## src/rtl/imem_loader_pkg.sv

```systemverilog
`default_nettype none
// ============================================================================
// Module      : imem_loader_pkg
// Description : Shared definitions for the Y86 memory subsystem: instruction
//               memory depth, address width, loader state encoding and the
//               loader error cause codes.
// Revision    : 1.0 - initial release
// ============================================================================
package imem_loader_pkg;

    // One depth constant shared by the instruction memory and its loader.
    localparam int IMEM_BYTES = 132;

    // Byte address width; matches the PC width.
    localparam int ADDR_W = 64;

    // Loader error cause codes.
    localparam logic [1:0] ERR_NONE = 2'd0;
    localparam logic [1:0] ERR_OVF  = 2'd1;
    localparam logic [1:0] ERR_CSUM = 2'd2;

    typedef enum logic [2:0] {
        S_IDLE   = 3'd0,
        S_LEN_LO = 3'd1,
        S_LEN_HI = 3'd2,
        S_DATA   = 3'd3,
        S_CSUM   = 3'd4,
        S_DONE   = 3'd5,
        S_ERROR  = 3'd6
    } ld_state_t;

endpackage : imem_loader_pkg
`default_nettype wire

```

## src/rtl/imem_loader_if.sv

```systemverilog
`default_nettype none
// ============================================================================
// Module      : imem_loader_if
// Description : Bundle between the boot/test byte source, the loader and the
//               instruction memory write port.
//   start      : one-cycle load request
//   in_valid   : source byte valid       in_data  : source byte
//   in_ready   : loader accepts a byte
//   wr_en/wr_addr/wr_data : byte-wide memory write port
//   busy       : load in progress (fetch held)
//   done/load_error/err_code : sticky load status
//   byte_count : payload bytes written in current/last load
//   Modports: slave = loader view, master = source/harness view.
// Revision    : 1.0 - initial release
// ============================================================================
interface imem_loader_if;
    import imem_loader_pkg::*;

    logic              start;
    logic              in_valid;
    logic [7:0]        in_data;
    logic              in_ready;
    logic              wr_en;
    logic [ADDR_W-1:0] wr_addr;
    logic [7:0]        wr_data;
    logic              busy;
    logic              done;
    logic              load_error;
    logic [1:0]        err_code;
    logic [15:0]       byte_count;

    modport slave (
        input  start, in_valid, in_data,
        output in_ready, wr_en, wr_addr, wr_data,
               busy, done, load_error, err_code, byte_count
    );

    modport master (
        output start, in_valid, in_data,
        input  in_ready, wr_en, wr_addr, wr_data,
               busy, done, load_error, err_code, byte_count
    );

endinterface : imem_loader_if
`default_nettype wire

```

## src/rtl/imem_loader.sv

```systemverilog
`default_nettype none
// ============================================================================
// Module      : imem_loader
// Description : Instruction memory writer. Accepts a framed byte stream
//               (2-byte little-endian length L, L payload bytes, XOR checksum
//               of the payload) and issues one registered byte write per
//               payload byte. Holds the processor off via busy while loading
//               and reports sticky done / load_error with a cause code.
//   clk  : system clock, rising edge
//   rst  : synchronous active-high reset
//   bus  : imem_loader_if.slave (stream in, write port out, status out)
// Revision    : 1.0 - initial release
// ============================================================================
module imem_loader
    import imem_loader_pkg::*;
#(
    parameter int MEM_BYTES = IMEM_BYTES,
    parameter int BASE_ADDR = 0
) (
    input  wire logic      clk,
    input  wire logic      rst,
    imem_loader_if.slave   bus
);

    ld_state_t         r_state;
    logic [15:0]       r_len;
    logic [7:0]        r_acc;
    logic              r_in_ready;
    logic              r_busy;
    logic              r_wr_en;
    logic [ADDR_W-1:0] r_wr_addr;
    logic [7:0]        r_wr_data;
    logic              r_done;
    logic              r_load_error;
    logic [1:0]        r_err_code;
    logic [15:0]       r_byte_count;

    logic              w_xfer;
    logic [15:0]       w_len_new;
    logic [16:0]       w_len_end;

    assign w_xfer    = bus.in_valid && r_in_ready;
    // Length as it becomes once the high byte in flight is captured.
    assign w_len_new = {bus.in_data, r_len[7:0]};
    // 17-bit end address so a large length cannot wrap past the compare.
    assign w_len_end = 17'(BASE_ADDR) + {1'b0, w_len_new};

    // in_ready/busy are registered alongside the state so they are set on
    // every transition into or out of the streaming states.
    always_ff @(posedge clk) begin
        if (rst) begin
            r_state      <= S_IDLE;
            r_len        <= 16'd0;
            r_acc        <= 8'd0;
            r_in_ready   <= 1'b0;
            r_busy       <= 1'b0;
            r_wr_en      <= 1'b0;
            r_wr_addr    <= ADDR_W'(BASE_ADDR);
            r_wr_data    <= 8'd0;
            r_done       <= 1'b0;
            r_load_error <= 1'b0;
            r_err_code   <= ERR_NONE;
            r_byte_count <= 16'd0;
        end else begin
            r_wr_en <= 1'b0;
            case (r_state)
                S_IDLE, S_DONE, S_ERROR: begin
                    if (bus.start) begin
                        r_state      <= S_LEN_LO;
                        r_in_ready   <= 1'b1;
                        r_busy       <= 1'b1;
                        r_done       <= 1'b0;
                        r_load_error <= 1'b0;
                        r_err_code   <= ERR_NONE;
                        r_byte_count <= 16'd0;
                        r_acc        <= 8'd0;
                        r_wr_addr    <= ADDR_W'(BASE_ADDR);
                    end
                end
                S_LEN_LO: begin
                    if (w_xfer) begin
                        r_len[7:0] <= bus.in_data;
                        r_state    <= S_LEN_HI;
                    end
                end
                S_LEN_HI: begin
                    if (w_xfer) begin
                        r_len[15:8] <= bus.in_data;
                        if (w_len_end > 17'(MEM_BYTES)) begin
                            r_state      <= S_ERROR;
                            r_in_ready   <= 1'b0;
                            r_busy       <= 1'b0;
                            r_load_error <= 1'b1;
                            r_err_code   <= ERR_OVF;
                        end else if (w_len_new == 16'd0) begin
                            r_state <= S_CSUM;
                        end else begin
                            r_state <= S_DATA;
                        end
                    end
                end
                S_DATA: begin
                    if (w_xfer) begin
                        r_wr_en      <= 1'b1;
                        r_wr_data    <= bus.in_data;
                        r_wr_addr    <= ADDR_W'(BASE_ADDR) + ADDR_W'(r_byte_count);
                        r_byte_count <= r_byte_count + 16'd1;
                        r_acc        <= r_acc ^ bus.in_data;
                        if (r_byte_count + 16'd1 == r_len) begin
                            r_state <= S_CSUM;
                        end
                    end
                end
                S_CSUM: begin
                    if (w_xfer) begin
                        r_in_ready <= 1'b0;
                        r_busy     <= 1'b0;
                        if (bus.in_data == r_acc) begin
                            r_state <= S_DONE;
                            r_done  <= 1'b1;
                        end else begin
                            r_state      <= S_ERROR;
                            r_load_error <= 1'b1;
                            r_err_code   <= ERR_CSUM;
                        end
                    end
                end
                default: begin
                    r_state    <= S_IDLE;
                    r_in_ready <= 1'b0;
                    r_busy     <= 1'b0;
                end
            endcase
        end
    end

    assign bus.in_ready   = r_in_ready;
    assign bus.busy       = r_busy;
    assign bus.wr_en      = r_wr_en;
    assign bus.wr_addr    = r_wr_addr;
    assign bus.wr_data    = r_wr_data;
    assign bus.done       = r_done;
    assign bus.load_error = r_load_error;
    assign bus.err_code   = r_err_code;
    assign bus.byte_count = r_byte_count;

endmodule : imem_loader
`default_nettype wire
```

## src/flat_wrapper.sv

```systemverilog
// flat-port wrapper written by rule: the top's interface ports become plain ports
module imem_loader_flat import imem_loader_pkg::*;
#(
    parameter int MEM_BYTES = IMEM_BYTES,
    parameter int BASE_ADDR = 0
)
  (clk, rst, bus_start, bus_in_valid, bus_in_data, bus_in_ready, bus_wr_en, bus_wr_addr, bus_wr_data, bus_busy, bus_done, bus_load_error, bus_err_code, bus_byte_count);
  imem_loader_if bus_i ();
  input  wire logic clk;
  input  wire logic rst;
  input wire logic [$bits(bus_i.start)-1:0] bus_start;
  input wire logic [$bits(bus_i.in_valid)-1:0] bus_in_valid;
  input wire logic [$bits(bus_i.in_data)-1:0] bus_in_data;
  output wire logic [$bits(bus_i.in_ready)-1:0] bus_in_ready;
  output wire logic [$bits(bus_i.wr_en)-1:0] bus_wr_en;
  output wire logic [$bits(bus_i.wr_addr)-1:0] bus_wr_addr;
  output wire logic [$bits(bus_i.wr_data)-1:0] bus_wr_data;
  output wire logic [$bits(bus_i.busy)-1:0] bus_busy;
  output wire logic [$bits(bus_i.done)-1:0] bus_done;
  output wire logic [$bits(bus_i.load_error)-1:0] bus_load_error;
  output wire logic [$bits(bus_i.err_code)-1:0] bus_err_code;
  output wire logic [$bits(bus_i.byte_count)-1:0] bus_byte_count;
  assign bus_i.start = bus_start;
  assign bus_i.in_valid = bus_in_valid;
  assign bus_i.in_data = bus_in_data;
  assign bus_in_ready = bus_i.in_ready;
  assign bus_wr_en = bus_i.wr_en;
  assign bus_wr_addr = bus_i.wr_addr;
  assign bus_wr_data = bus_i.wr_data;
  assign bus_busy = bus_i.busy;
  assign bus_done = bus_i.done;
  assign bus_load_error = bus_i.load_error;
  assign bus_err_code = bus_i.err_code;
  assign bus_byte_count = bus_i.byte_count;
  imem_loader #(.MEM_BYTES(MEM_BYTES), .BASE_ADDR(BASE_ADDR)) u_core (.clk(clk), .rst(rst), .bus(bus_i));
endmodule
```

## config.mk

```make
export PLATFORM = asap7
export DESIGN_NAME = imem_loader_flat
export DESIGN_NICKNAME = d
export VERILOG_FILES = /design/src/rtl/imem_loader_pkg.sv /design/src/rtl/imem_loader_if.sv /design/src/rtl/imem_loader.sv /design/src/flat_wrapper.sv
export SDC_FILE = /design/constraint.sdc
export NUM_CORES = 1
export LEC_CHECK = 0
export BUFFER_PORTS_ARGS = -buffer_cell BUFx2_ASAP7_75t_R
export CELL_PAD_IN_SITES_DETAIL_PLACEMENT = 0
export CELL_PAD_IN_SITES_GLOBAL_PLACEMENT = 1
export CORE_ASPECT_RATIO = 0.5
export CORE_MARGIN = 1
export CORE_UTILIZATION = 41
export CORNER = TC
export CTS_CLUSTER_DIAMETER = 10
export DETAILED_ROUTE_END_ITERATION = 6
export PLACE_DENSITY = 0.75
export SYNTH_ARGS = -nofsm -noshare
export SYNTH_HDL_FRONTEND = slang
export SYNTH_SLANG_ARGS = --single-unit
```

## constraint.sdc

```tcl
# times in ps, capacitances in fF
create_clock -name clk -period 800 [get_ports clk]
set_input_delay 240 -clock clk [delete_from_list [all_inputs] [get_ports clk]]
set_output_delay 240 -clock clk [all_outputs]
set_load 0.5 [all_outputs]
```

[Word-level counts from Yosys, hierarchy flattened]
Cells that the tools add are included.
Operators by class
  $add $sub $neg: 1
  order comparisons: 1
  equality and inequality tests: 17
  muxes and demuxes: 40
  bitwise logic cells: 3
  reduce and logical (&&, ||, !) cells: 17
Operators with widths (number)
  $mux 64: 2
  $pmux 64 s2: 1
  $mux 16: 2
  $pmux 16 s2: 1
  $mux 3: 8
  $add 16x1->16 const B: 1
  $eq 16x16->1: 1
  $gt 16x8->1 const B: 1
  $logic_not 16->1: 1
  $mux 8: 2
  $pmux 8 s2: 1
  $pmux 3 s5: 1
  $ne 2x1->1 const B: 7
  $mux 1: 12
  $mux 2: 6
  $reduce_and 6->1: 2
  $eq 3x3->1 const B: 3
  $eq 8x8->1: 1
  $xor 8x8->8: 1
  $eq 3x2->1 const B: 2
  $pmux 2 s3: 1
  $reduce_and 2->1: 3
  $reduce_and 5->1: 1
  $ne 2x2->1 const B: 2
  13 further kinds: 16
Word-level totals
  bits in registers: 121
  input port bits: 12
  output and inout bits: 95

[Longest topological paths before layout]
Gate-level depths: netlist of run 1.
  depth in word-level cells: 5
  depth in mapped cells: 9
  gate-level depth less buffers: 7

[Worst setup path after synthesis of run 1]
Ideal clock, no wire load.
  kind: input to register
  start point: in bus_in_data[2]
  end point: reg u_core.r_state[1]
  setup time: 6.8 ps
  arrival time: 427.3 ps
  data required time: 793.2 ps
  slack: 366.0 ps
  cell stages on the path: 7
  buffers on the path: 0
  path through: OR4x1 > OR2x2 > OA211x2 > AOI21x1 > OAI21x1 > OR3x1 > OA211x2
On the way
  longest elaborated chain between the ends: 5
  elaborated cells on any way between the ends: 9
Ends and longest elaborated chain
  start: declaration: line flat_wrapper.sv:13  | input wire logic [$bits(bus_i.in_data)-1:0] bus_in_data;
  branches (longest 4 deep; another with $gt 16x8->1)
  $pmux 3 s5 (*): line imem_loader.sv:66  | case (r_state)
  end signal: assignment: line imem_loader.sv:69  | r_state <= S_LEN_LO;
  end signal: assignment: line imem_loader.sv:90  | r_state <= S_ERROR;
  end signal: assignment: line imem_loader.sv:96  | r_state <= S_CSUM;
  end: declaration: line imem_loader.sv:25  | ld_state_t r_state;
Every way passes the cells marked *. The select of a mux whose other input is x is not followed.
A chain may end at the register's enable or synchronous reset.

[Final worst setup path of run 1]
  start point: in rst
  end point: reg u_core.r_load_error (netlist: u_core.bus.load_error)
RTL lines
  start: declaration: line flat_wrapper.sv:10  | input wire logic rst;
  end signal: assignment: line imem_loader.sv:61  | r_load_error <= 1'b0;
  end signal: assignment: line imem_loader.sv:73  | r_load_error <= 1'b0;
  end signal: assignment: line imem_loader.sv:93  | r_load_error <= 1'b1;
  end: declaration: line imem_loader.sv:34  | logic r_load_error;
No word-level cell between the ends.

==> summary.txt, run 1 <==
Placed design
  – IO Port Bufs: 58
  – Pre-CTS WS: roughly 250 ps
  – Dpl hpwl: approximately 940 um
  – Dpl cells: around 630
  – RePlAce Congestion: ~0.57
  – Post-Place Cell Area: approximately 67 um2

Drt
  – Vias: between 4,000 and 5,000
  – WL M4: approximately 150 um
  – Starting DRT DRC Count: 126
  – # DRC: 0
  – M2 wire length: slightly below 600 um
  – Detail Route Antenna Nets: 0
  – TritonRoute pass-1 iters: 2
  – Drt total wl: between 1 and 1.5 mm
  – M3 wire length: 556 um
  – Via density per instance: between 7 and 8
  – Wire per inst: between 2 and 2.5 um

Timing
  – Min Tclk post-route: between 400 and 500 ps
  – FMAX: ~2.1 GHz
  – Worst hold slack: about 65 ps
  – Worst rel slew slack: 0.3011
  – PnR worst setup slack: approximately 320 ps
  – Hold Vio Cnt, Final: 0
  – Setup tns final: 0 ps
  – Clock Skew: ~4.8 ps
  – Worst Max-Slew Pin Slew: ~220 ps
  – Max-slew violation count: 0
  – RSZ-0062 raised after global routing: no
  – Final Setup Violations: 0
  – Final period util: 0.5973

Critical path
  – Critical path's slowest cell: INVx1
  – Arrival @ worst endpoint: 533 ps
  – CP peak stage delay: roughly 120 ps
  – Crit path max fanout: 38
  – CP required: about 860 ps
  – CP endpoint kind: flop
  – Setup crit start kind: input pin
  – CP Cell Sequence: BUFx2 -> BUFx3 -> INVx1 -> OA211x2
  – Top delay family on crit path: buffers and inverters
  – Crit path buf inv count: 3
  – Critical path type: input pin to flop

Die
  – Full die area: 214.0 um2
  – Starting density of the core: 0.4215
  – Core Region: 152.6 um2
  – Chip height: approximately 11 um
  – Die width: approximately 20 um
  – Num rows: 32
  – I/O pin count: 107

Power and ir drop
  – Leak: approximately 66 nW
  – Power density over cell area: 4029 nW/um2
  – Clock share of power: 0.291
  – Seq pwr share: 0.453
  – Psw: ~0.089 mW
  – Pint: 0.1871 mW
  – Sw frac: 0.3216
  – Peak VDD IR: 0.001124 V
  – Logic pwr share: 0.256
  – Total power: around 0.28 mW

Final layout
  – Post-route insts no fill: around 650
  – Synthesis-to-finish area growth: 6.484%
  – Final Cell Area: just under 70 um2
  – Antenna diodes: 0
  – Fraction of layout cells with a size suffix above 1: 0.3197
  – Final net count: between 500 and 600
  – Core Util, Final: 0.4489

Synthesis
  – Yosys cell types: 30
  – Async S/R FF share, synth: 0
  – Mapped cell area: 64.31 um2
  – Top cell type's share of synthesized area: 0.3310
  – Synth Area per Inst: around 0.12 um2
  – Syn. warnings: 1
  – Synth cell count leaders: BUFx2 (81), DFFHQNx1 (73), INVx1 (60)
  – Largest cells by area after synthesis: DFFHQNx1 (33%), BUFx2 (9.2%), OR3x1 (6.1%)
  – Register area share after synthesis: 0.3310
  – Mapped Cells: between 500 and 600
  – Synth area leader: DFFHQNx1
  – Most frequent cell after synthesis: BUFx2
  – Flops & latches, synth: 73
  – Synth Flop Type: DFFHQNx1

Run
  – Maxcap violations: 0

Global routing
  – Largest net degree at the start of global routing: 45
  – Total track usage: 0.07393
  – Vias in the first global route: about 4,200
  – Final global-route overflow total: 0
  – Global-route wire length before repair: a little over 2 mm

Clock network
  – Clock transition at path regs: approximately 23 ps
  – Hold-fix buffers, CTS: 0
  – Post-CTS Resized: 0
  – Root Buffer: BUFx4
  – Number of sinks on the clock net: 73
  – CTS Buf Count: 9
  – H-tree depth: 3
  – # Post-CTS Setup Buffers: 0
  – Latest clock arrival within the worst-skew pair: ~64 ps
  – CTS Buffer Depth: 2
  – TritonCTS clock tree: built

Min path
  – HP Class: flop to flop

Status
  – Status: completed
==> metal layers <==
| layer | share of wire | global-route usage | vias to the layer above |
|---|---|---|---|
| M7 | 0 | 0 | - |
| M6 | 0 | 0 | 0 |
| M5 | 0.022 | 0.01672 | 0 |
| M4 | 0.11 | 0.03435 | 46 |
| M3 | 0.42 | 0.1290 | 263 |
| M2 | 0.45 | 0.1827 | 2591 |
| M1 | - | - | 1811 |
==> power groups by stage <==
stage | combinational (mW) | clock [mW] | sequential [mW]
after floorplan | 0.0706 | 0 | 0.125
after global placement | 0.0700 | 0 | 0.130
after detailed placement | 0.0700 | 0 | 0.130
after CTS | 0.0703 | 0.0814 | 0.125
after global routing | 0.0742 | 0.0839 | 0.126
final | 0.0706 | 0.0803 | 0.125
==> cell usage in the layout (no fill, tap or decap), types with 26 or more instances in the layout <==
cell      instances
NOR2x1           27
OA21x2           31
OR3x1            45
DFFHQNx1         73
AO21x1           26
NAND2x1          29
OA211x2          30
BUFx2            58
TIELOx1          48
INVx1            60
==> worst paths after layout <==
kind	from	endpoint	slack, ps	depth (start not counted)
min	u_core.bus.done$_SDFFE_PP0P_	u_core.bus.done$_SDFFE_PP0P_	65	3
max	rst	u_core.bus.load_error$_SDFFE_PP0P_	322	4
min reg2reg	u_core.bus.done$_SDFFE_PP0P_	u_core.bus.done$_SDFFE_PP0P_	65	3
max reg2reg	u_core.bus.byte_count[0]$_SDFFE_PP0P_	u_core.r_state[1]$_SDFFE_PP0P_	350	7
==> state kept, by name, summed over array words and instances, names as in the netlist, 2 cells and up <==
name and count:
u_core.bus.wr_addr 16, u_core.r_acc 8, u_core.r_len 16, u_core.r_state 3
u_core.bus.byte_count 16, u_core.bus.wr_data 8, u_core.bus.err_code 2
==> kinds of logic (layout without fill, tap and decap cells) <==
| family | Yosys count | count (layout) | synth area share |
|---|---|---|---|
| AOI/OAI and AO/OA | 121 | 121 | 0.2034 |
| xor gates and xnor gates | 30 | 30 | 0.07572 |
| adders and majority gates | 1 | 1 | 0.002040 |
| buffers and inverters | 144 | 137 | 0.1367 |
| DFF | 73 | 73 | 0.3310 |
| other | 1 | 48 | 0.0006801 |
| and+or+nand+nor | 175 | 175 | 0.2505 |
==> layout make-up <==
type                            instances  area, um2
Timing Repair Buffer                   61      4.491
Sequential cell                        73      21.29
Tap cell                               64      1.866
Fill cell                             813      84.08
Tie cell                               48      2.100
Inverter                               60      2.624
Multi-Input combinational cell        327      34.19
Clock buffer                           13      1.706
Clock inverter                          3     0.2187
==> tightest hold or removal path: stages (launching register included) <==
cell and delay, ps:
DFFHQNx1 50, INVx1 11, AOI22x1 11, NOR2x1 9
(Power assumes the default switching activity.)
==> inputs of run 2 (changes only) <==
CORE_UTILIZATION = 39   (was 41)
clock period = 420 ps   (was 800 ps; I/O delays follow)
==> run 2 against run 1 <==
- setup slack worse by 280 ps
- die area grew 4.4%
- worst hold slack better by 0.55 ps
- clock skew fell by 0.59 ps
- sequential power increased by 86%
- global-route usage increased by 0.064 points
- critical path type is now flop to flop
- largest cell class unchanged
- highest routed layer unchanged
==> summary.txt, run 2 (synthesis results as in run 1) <==
Status
  – Status: completed

Timing
  – Min Tclk post-route: 373.9 ps
  – PnR worst setup slack: 46.12 ps (-276.1 ps)
  – Worst rel slew slack: 0.4167 (+0.1156)
  – Final Setup Violations: 0 (unchanged)
  – Clock Skew: 4.169 ps (-0.5924 ps)
  – Worst hold slack: 66.02 ps (+0.5525 ps)
  – FMAX: approximately 2.7 GHz
  – Final period util: 0.8902
  – Max-slew violation count: 0 (unchanged)
  – Setup tns final: 0 ps (unchanged)
  – RSZ-0062 raised after global routing: no
  – Worst Max-Slew Pin Slew: 186.7 ps (-36.99 ps)
  – Hold Vio Cnt, Final: 0 (unchanged)

Power and ir drop
  – Logic pwr share: 0.268 (+0.012)
  – Seq pwr share: 0.430 (-0.023)
  – Clock share of power: 0.301 (+0.010)
  – Pint: 0.3680 mW (+97%)
  – Power density over cell area: 7695 nW/um2 (+91%)
  – Sw frac: 0.3181 (-0.003499)
  – Total power: 0.5398 mW (+96%)
  – Psw: 0.1717 mW (+94%)
  – Leak: 69.59 nW (+5.5%)
  – Peak VDD IR: 0.001930 V (+72%)

Drt
  – Vias: 4,674 (-0.79%)
  – Starting DRT DRC Count: 145 (+15%)
  – TritonRoute pass-1 iters: 3 (+1)
  – Via density per instance: 7.018 (-3.3%)
  – Drt total wl: 1.375 mm (+3.4%)
  – Detail Route Antenna Nets: 0 (unchanged)
  – Wire per inst: 2.065 um (+0.74%)
  – # DRC: 0 (unchanged)

Final layout
  – Final Cell Area: 70.14 um2 (+2.4%)
  – Synthesis-to-finish area growth: 9.069%
  – Fraction of layout cells with a size suffix above 1: 0.3367 (+0.01701)
  – Core Util, Final: 0.4352 (-0.01368)
  – Commonest non-fill, non-tap cells in the layout: DFFHQNx1 (73), INVx1 (60), BUFx2 (59), TIELOx1 (48), OR3x1 (45)
  – Final net count: 607 (+2.5%)
  – Post-route insts no fill: 666 (+2.6%)
  – Filler instances: 837 (+3.0%)
  – Antenna diodes: 0 (unchanged)
  – Most common cell after layout, fill and taps aside: DFFHQNx1

Global routing
  – Total track usage: 0.07457 (+0.0006369)
  – Vias in the first global route: 4,247 (+0.64%)
  – Global-route wire length before repair: 2.150 mm (+4.0%)
  – Largest net degree at the start of global routing: 46 (+2.2%)
  – Final global-route overflow total: 0 (unchanged)

Critical path
  – CP required: 480 ps (-375 ps)
  – CP endpoint kind: flop
  – R2R depth: 8 (+1)
  – Critical path's slowest cell: DFFHQNx1
  – Setup crit start kind: flop
  – CP Cell Sequence: BUFx3 -> OR4x1 -> OR3x1 -> OA211x2 -> OR5x1 -> OR4x1 -> OR5x1 -> OA211x2
  – CP peak stage delay: 57 ps (-67 ps)
  – Crit path max fanout: 8 (-79%)
  – Arrival @ worst endpoint: 434 ps (-99 ps)
  – Critical path type: flop to flop

Placed design
  – Dpl hpwl: 1.002 mm (+6.6%)
  – Post-Place Cell Area: 68.10 um2 (+2.3%)
  – Dpl cells: 650 (+2.7%)
  – Pre-CTS WS: 52.75 ps (-197.0 ps)
  – RePlAce Congestion: 0.5954 (+3.8%)
  – IO Port Bufs: 58 (unchanged)

Min path
  – HP Class: flop to flop
  – WHS Path Cells: 3 (unchanged)

Die
  – I/O pin count: 107 (unchanged)
  – Starting density of the core: 0.3990 (-0.02254)
  – Die width: 20.16 um (+2.3%)
  – Core Region: 161.2 um2 (+5.6%)
  – Num rows: 33 (+3.1%)
  – Full die area: 223.4 um2 (+4.4%)
  – Chip height: 11.08 um (+2.1%)

Clock network
  – # Post-CTS Setup Buffers: 0 (unchanged)
  – Post-CTS Resized: 0 (unchanged)
  – TritonCTS clock tree: built
  – CTS Buffer Depth: 2 (unchanged)
  – Clock transition at path regs: 25 ps (+2 ps)
  – Latest clock arrival within the worst-skew pair: 64 ps (about the same)
  – Hold-fix buffers, CTS: 0 (unchanged)
  – Number of sinks on the clock net: 73 (unchanged)
  – H-tree depth: 3 (unchanged)
  – CTS Buf Count: 9 (unchanged)
  – Root Buffer: BUFx4

Run
  – Maxcap violations: 0 (unchanged)
[run 2: layout make-up]
class / instances / area (um2) / area share
Multi-Input combinational cell: 327 / 34.19 / 0.4874
Sequential cell: 73 / 21.29 / 0.3035
Timing Repair Buffer: 76 / 5.978 / 0.08522
Inverter: 60 / 2.624 / 0.03741
Tie cell: 48 / 2.100 / 0.02993
Tap cell: 66 / 1.925 / 0.02744
Clock buffer: 14 / 1.866 / 0.02661
Clock inverter: 2 / 0.1750 / 0.002494
[run 2: power groups by stage]
| stage | Clock, mW | Sequential, mW | Combinational, mW |
|---|---|---|---|
| 6_report | 0.163 | 0.232 | 0.145 |
| 5_1_grt | 0.170 | 0.233 | 0.153 |
| 4_1_cts | 0.164 | 0.232 | 0.145 |
| 3_5_place_dp | 0 | 0.241 | 0.144 |
| 3_3_place_gp | 0 | 0.241 | 0.144 |
| 2_1_floorplan | 0 | 0.238 | 0.134 |
[run 2: worst max-delay path: cells and delay by family, from the launching register on]
family / cells / cell delay, ps
simple gates: 5 / 214
compound gates: 2 / 69
flops: 1 / 57
buf+inv: 1 / 30
[run 2: path summary, 6_finish.rpt]
check / from / slack (ps) / endpoint
worst max-delay path: u_core.bus.byte_count[1]$_SDFFE_PP0P_ / 46 / u_core.r_state[0]$_SDFFE_PP0P_
worst min-delay path: u_core.bus.done$_SDFFE_PP0P_ / 66 / u_core.bus.done$_SDFFE_PP0P_
worst max register to register: u_core.bus.byte_count[1]$_SDFFE_PP0P_ / 46 / u_core.r_state[0]$_SDFFE_PP0P_
worst min register to register: u_core.bus.done$_SDFFE_PP0P_ / 66 / u_core.bus.done$_SDFFE_PP0P_
[run 2: metal layers]
metal,vias up,global-route usage,part of all wire,wire [um]
M1,1843,-,-,-
M3,253,0.1250,0.41,568
M7,-,0,0,0
M5,0,0.01579,0.025,34
M2,2530,0.1947,0.47,643
M4,48,0.03030,0.094,129
M6,0,0,0,0
==> inputs of run 3 (changes only) <==
CTS_BUF_LIST = BUFx8_ASAP7_75t_R   (was unset)
GPL_TIMING_DRIVEN = 0   (was unset)
==> run 3 against run 2 <==
- design area is 6.9% higher
- largest power group unchanged
- worst hold slack better by 0.56 ps
- sequential power hardly changed
- power rose by 3.6%
- flip-flop and latch count unchanged
- critical endpoint is now u_core.r_state[1]$_SDFFE_PP0P_
- via count increased by 6.6%
- critical path depth rose by 1
==> summary.txt, run 3 (synthesis results as in run 1) <==
Critical path
  – Arrival @ worst endpoint: 457 ps (+23 ps)
  – Top delay family on crit path: simple AND/OR/NAND/NOR gates
  – R2R setup slack: 10 ps (-36 ps)
  – Crit path max fanout: 10 (+2)
  – Critical path's slowest cell: OR5x1
  – Crit path buf inv count: 2 (+1)
  – CP required: 467 ps (-13 ps)
  – R2R depth: 9 (+1)
  – Critical Path Stages: 9 (+1)
  – CP endpoint kind: flop
  – CP Cell Sequence: BUFx3 -> OR5x1 -> BUFx3 -> OR4x2 -> NOR2x1 -> XNOR2x2 -> OR4x1 -> OR5x1 -> OA211x2
  – CP peak stage delay: 57 ps (about the same)
  – Setup crit start kind: flop
  – Critical path type: flop to flop

Drt
  – TritonRoute pass-1 iters: 4 (+1)
  – Wire per inst: 2.007 um (-2.8%)
  – Drt total wl: 1.475 mm (+7.3%)
  – # DRC: 0 (unchanged)
  – Starting DRT DRC Count: 114 (-21%)
  – Detail Route Antenna Nets: 0 (unchanged)
  – Via density per instance: 6.781 (-3.4%)
  – Vias: 4,984 (+6.6%)

Clock network
  – Clock transition at path regs: 16 ps (-9 ps)
  – H-tree depth: 3 (unchanged)
  – Root Buffer: BUFx8
  – CTS Buf Count: 9 (unchanged)
  – CTS Buffer Depth: 2 (unchanged)
  – Latest clock arrival within the worst-skew pair: 55 ps (-9 ps)
  – TritonCTS clock tree: built
  – Hold-fix buffers, CTS: 0 (unchanged)
  – Number of sinks on the clock net: 73 (unchanged)

Final layout
  – Commonest non-fill, non-tap cells in the layout: BUFx2 (139), DFFHQNx1 (72), INVx1 (62), TIELOx1 (48), OR3x1 (45)
  – Fraction of layout cells with a size suffix above 1: 0.4051 (+0.06842)
  – Final Cell Area: 75.00 um2 (+6.9%)
  – Antenna diodes: 0 (unchanged)
  – Final net count: 676 (+11%)
  – Most common cell after layout, fill and taps aside: BUFx2
  – Synthesis-to-finish area growth: 16.62%

Timing
  – Final Setup Violations: 0 (unchanged)
  – Max-slew violation count: 0 (unchanged)
  – Worst rel slew slack: 0.7823 (+0.3656)
  – FMAX: 2.439 GHz (-8.8%)
  – RSZ-0062 raised after global routing: no
  – Min Tclk post-route: 410.1 ps (+36.19 ps)
  – Worst hold slack: 66.58 ps (+0.5582 ps)
  – Clock Skew: 4.265 ps (+0.09622 ps)
  – Final period util: 0.9764 (+0.08616)
  – Worst Max-Slew Pin Slew: 69.66 ps (-117.0 ps)
  – Hold Vio Cnt, Final: 0 (unchanged)
  – Setup tns final: 0 ps (unchanged)

Die
  – Starting density of the core: 0.3990 (unchanged)
  – Core Region: 161.2 um2 (unchanged)
  – Chip height: 11.08 um (unchanged)
  – Num rows: 33 (unchanged)
  – Die width: 20.16 um (unchanged)
  – I/O pin count: 107 (unchanged)
  – Full die area: 223.4 um2 (unchanged)

Global routing
  – Vias in the first global route: 4,434 (+4.4%)
  – Largest net degree at the start of global routing: 12 (-74%)
  – Final global-route overflow total: 0 (unchanged)
  – Global-route wire length before repair: 2.258 mm (+5.0%)
  – Total track usage: 0.07939 (+0.004814)

Power and ir drop
  – Peak VDD IR: 0.001976 V (+2.4%)
  – Total power: 0.5591 mW (+3.6%)
  – Leak: 77.26 nW (+11%)
  – Power density over cell area: 7455 nW/um2 (-3.1%)

Min path
  – HP Class: flop to flop
  – WHS Path Cells: 3 (unchanged)

Placed design
  – IO Port Bufs: 58 (unchanged)
  – Dpl hpwl: 1.106 mm (+10%)
  – RePlAce Congestion: 0.5860 (-1.6%)
  – Post-Place Cell Area: 72.52 um2 (+6.5%)

Status
  – Status: completed

Run
  – Maxcap violations: 0 (unchanged)
-- run 3: repair_timing --
action / in CTS / in global routing
endpoints found under the hold margin: 0 / 0
gates resized for setup: 2 / 0
setup endpoints to repair: 2 / 2
pin swaps: 0 / 1
setup buffers: 1 / 2
-- run 3: cell type report --
class / instances / area (um2)
Timing Repair Buffer: 61 / 4.491
Sequential cell: 73 / 21.30
Inverter: 60 / 2.624
Clock buffer: 11 / 1.925
Multi-Input combinational cell: 327 / 34.20
Fill cell: 885 / 86.18
Clock inverter: 5 / 0.2624
Tie cell: 48 / 2.100
Tap cell: 66 / 1.925
Buffer: 84 / 6.167
-- run 3: final timing paths --
| kind | from | end |
|---|---|---|
| max reg2reg | u_core.bus.byte_count[2]$_SDFFE_PP0P_ | u_core.r_state[1]$_SDFFE_PP0P_ |
| min | u_core.bus.done$_SDFFE_PP0P_ | u_core.bus.done$_SDFFE_PP0P_ |
| min reg2reg | u_core.bus.done$_SDFFE_PP0P_ | u_core.bus.done$_SDFFE_PP0P_ |
| max | u_core.bus.byte_count[2]$_SDFFE_PP0P_ | u_core.r_state[1]$_SDFFE_PP0P_ |
-- run 3: routing by layer --
layer / GRT usage / vias up / routed length (um)
M7: 0 / - / 0
M6: 0 / 0 / 0
M5: 0.01616 / 0 / 35
M1: - / 1980 / -
M2: 0.2005 / 2645 / 666
M4: 0.02821 / 47 / 145
M3: 0.1429 / 312 / 628
-- run 3: tightest hold or removal path, cell delays in order (launching register included) --
cell and delay (ps):
DFFHQNx1 48, INVx1 12, AOI22x1 11, NOR2x1 9
-- run 3: per-stage QoR --
stage / worst slack, ps / instances / utilization
after floorplan: 30.30 / 592 / -
after detailed placement: -1.845 / 716 / 0.4499
after CTS: 0.7794 / 733 / 0.4642
final: 9.927 / 735 / 0.4653
after global routing: 1.349 / 735 / 0.4653
after global placement: -2.772 / 716 / 0.4499
-- run 3: where the power goes --
| group | total, mW | internal, mW | leakage, nW | switching, mW |
|---|---|---|---|---|
| combinational | 0.161 | 0.0699 | 58.4 | 0.0911 |
| sequential | 0.232 | 0.224 | 16.1 | 0.00725 |
| clock | 0.167 | 0.0911 | 2.83 | 0.0754 |
| total | 0.559 | 0.385 | 77.3 | 0.174 |
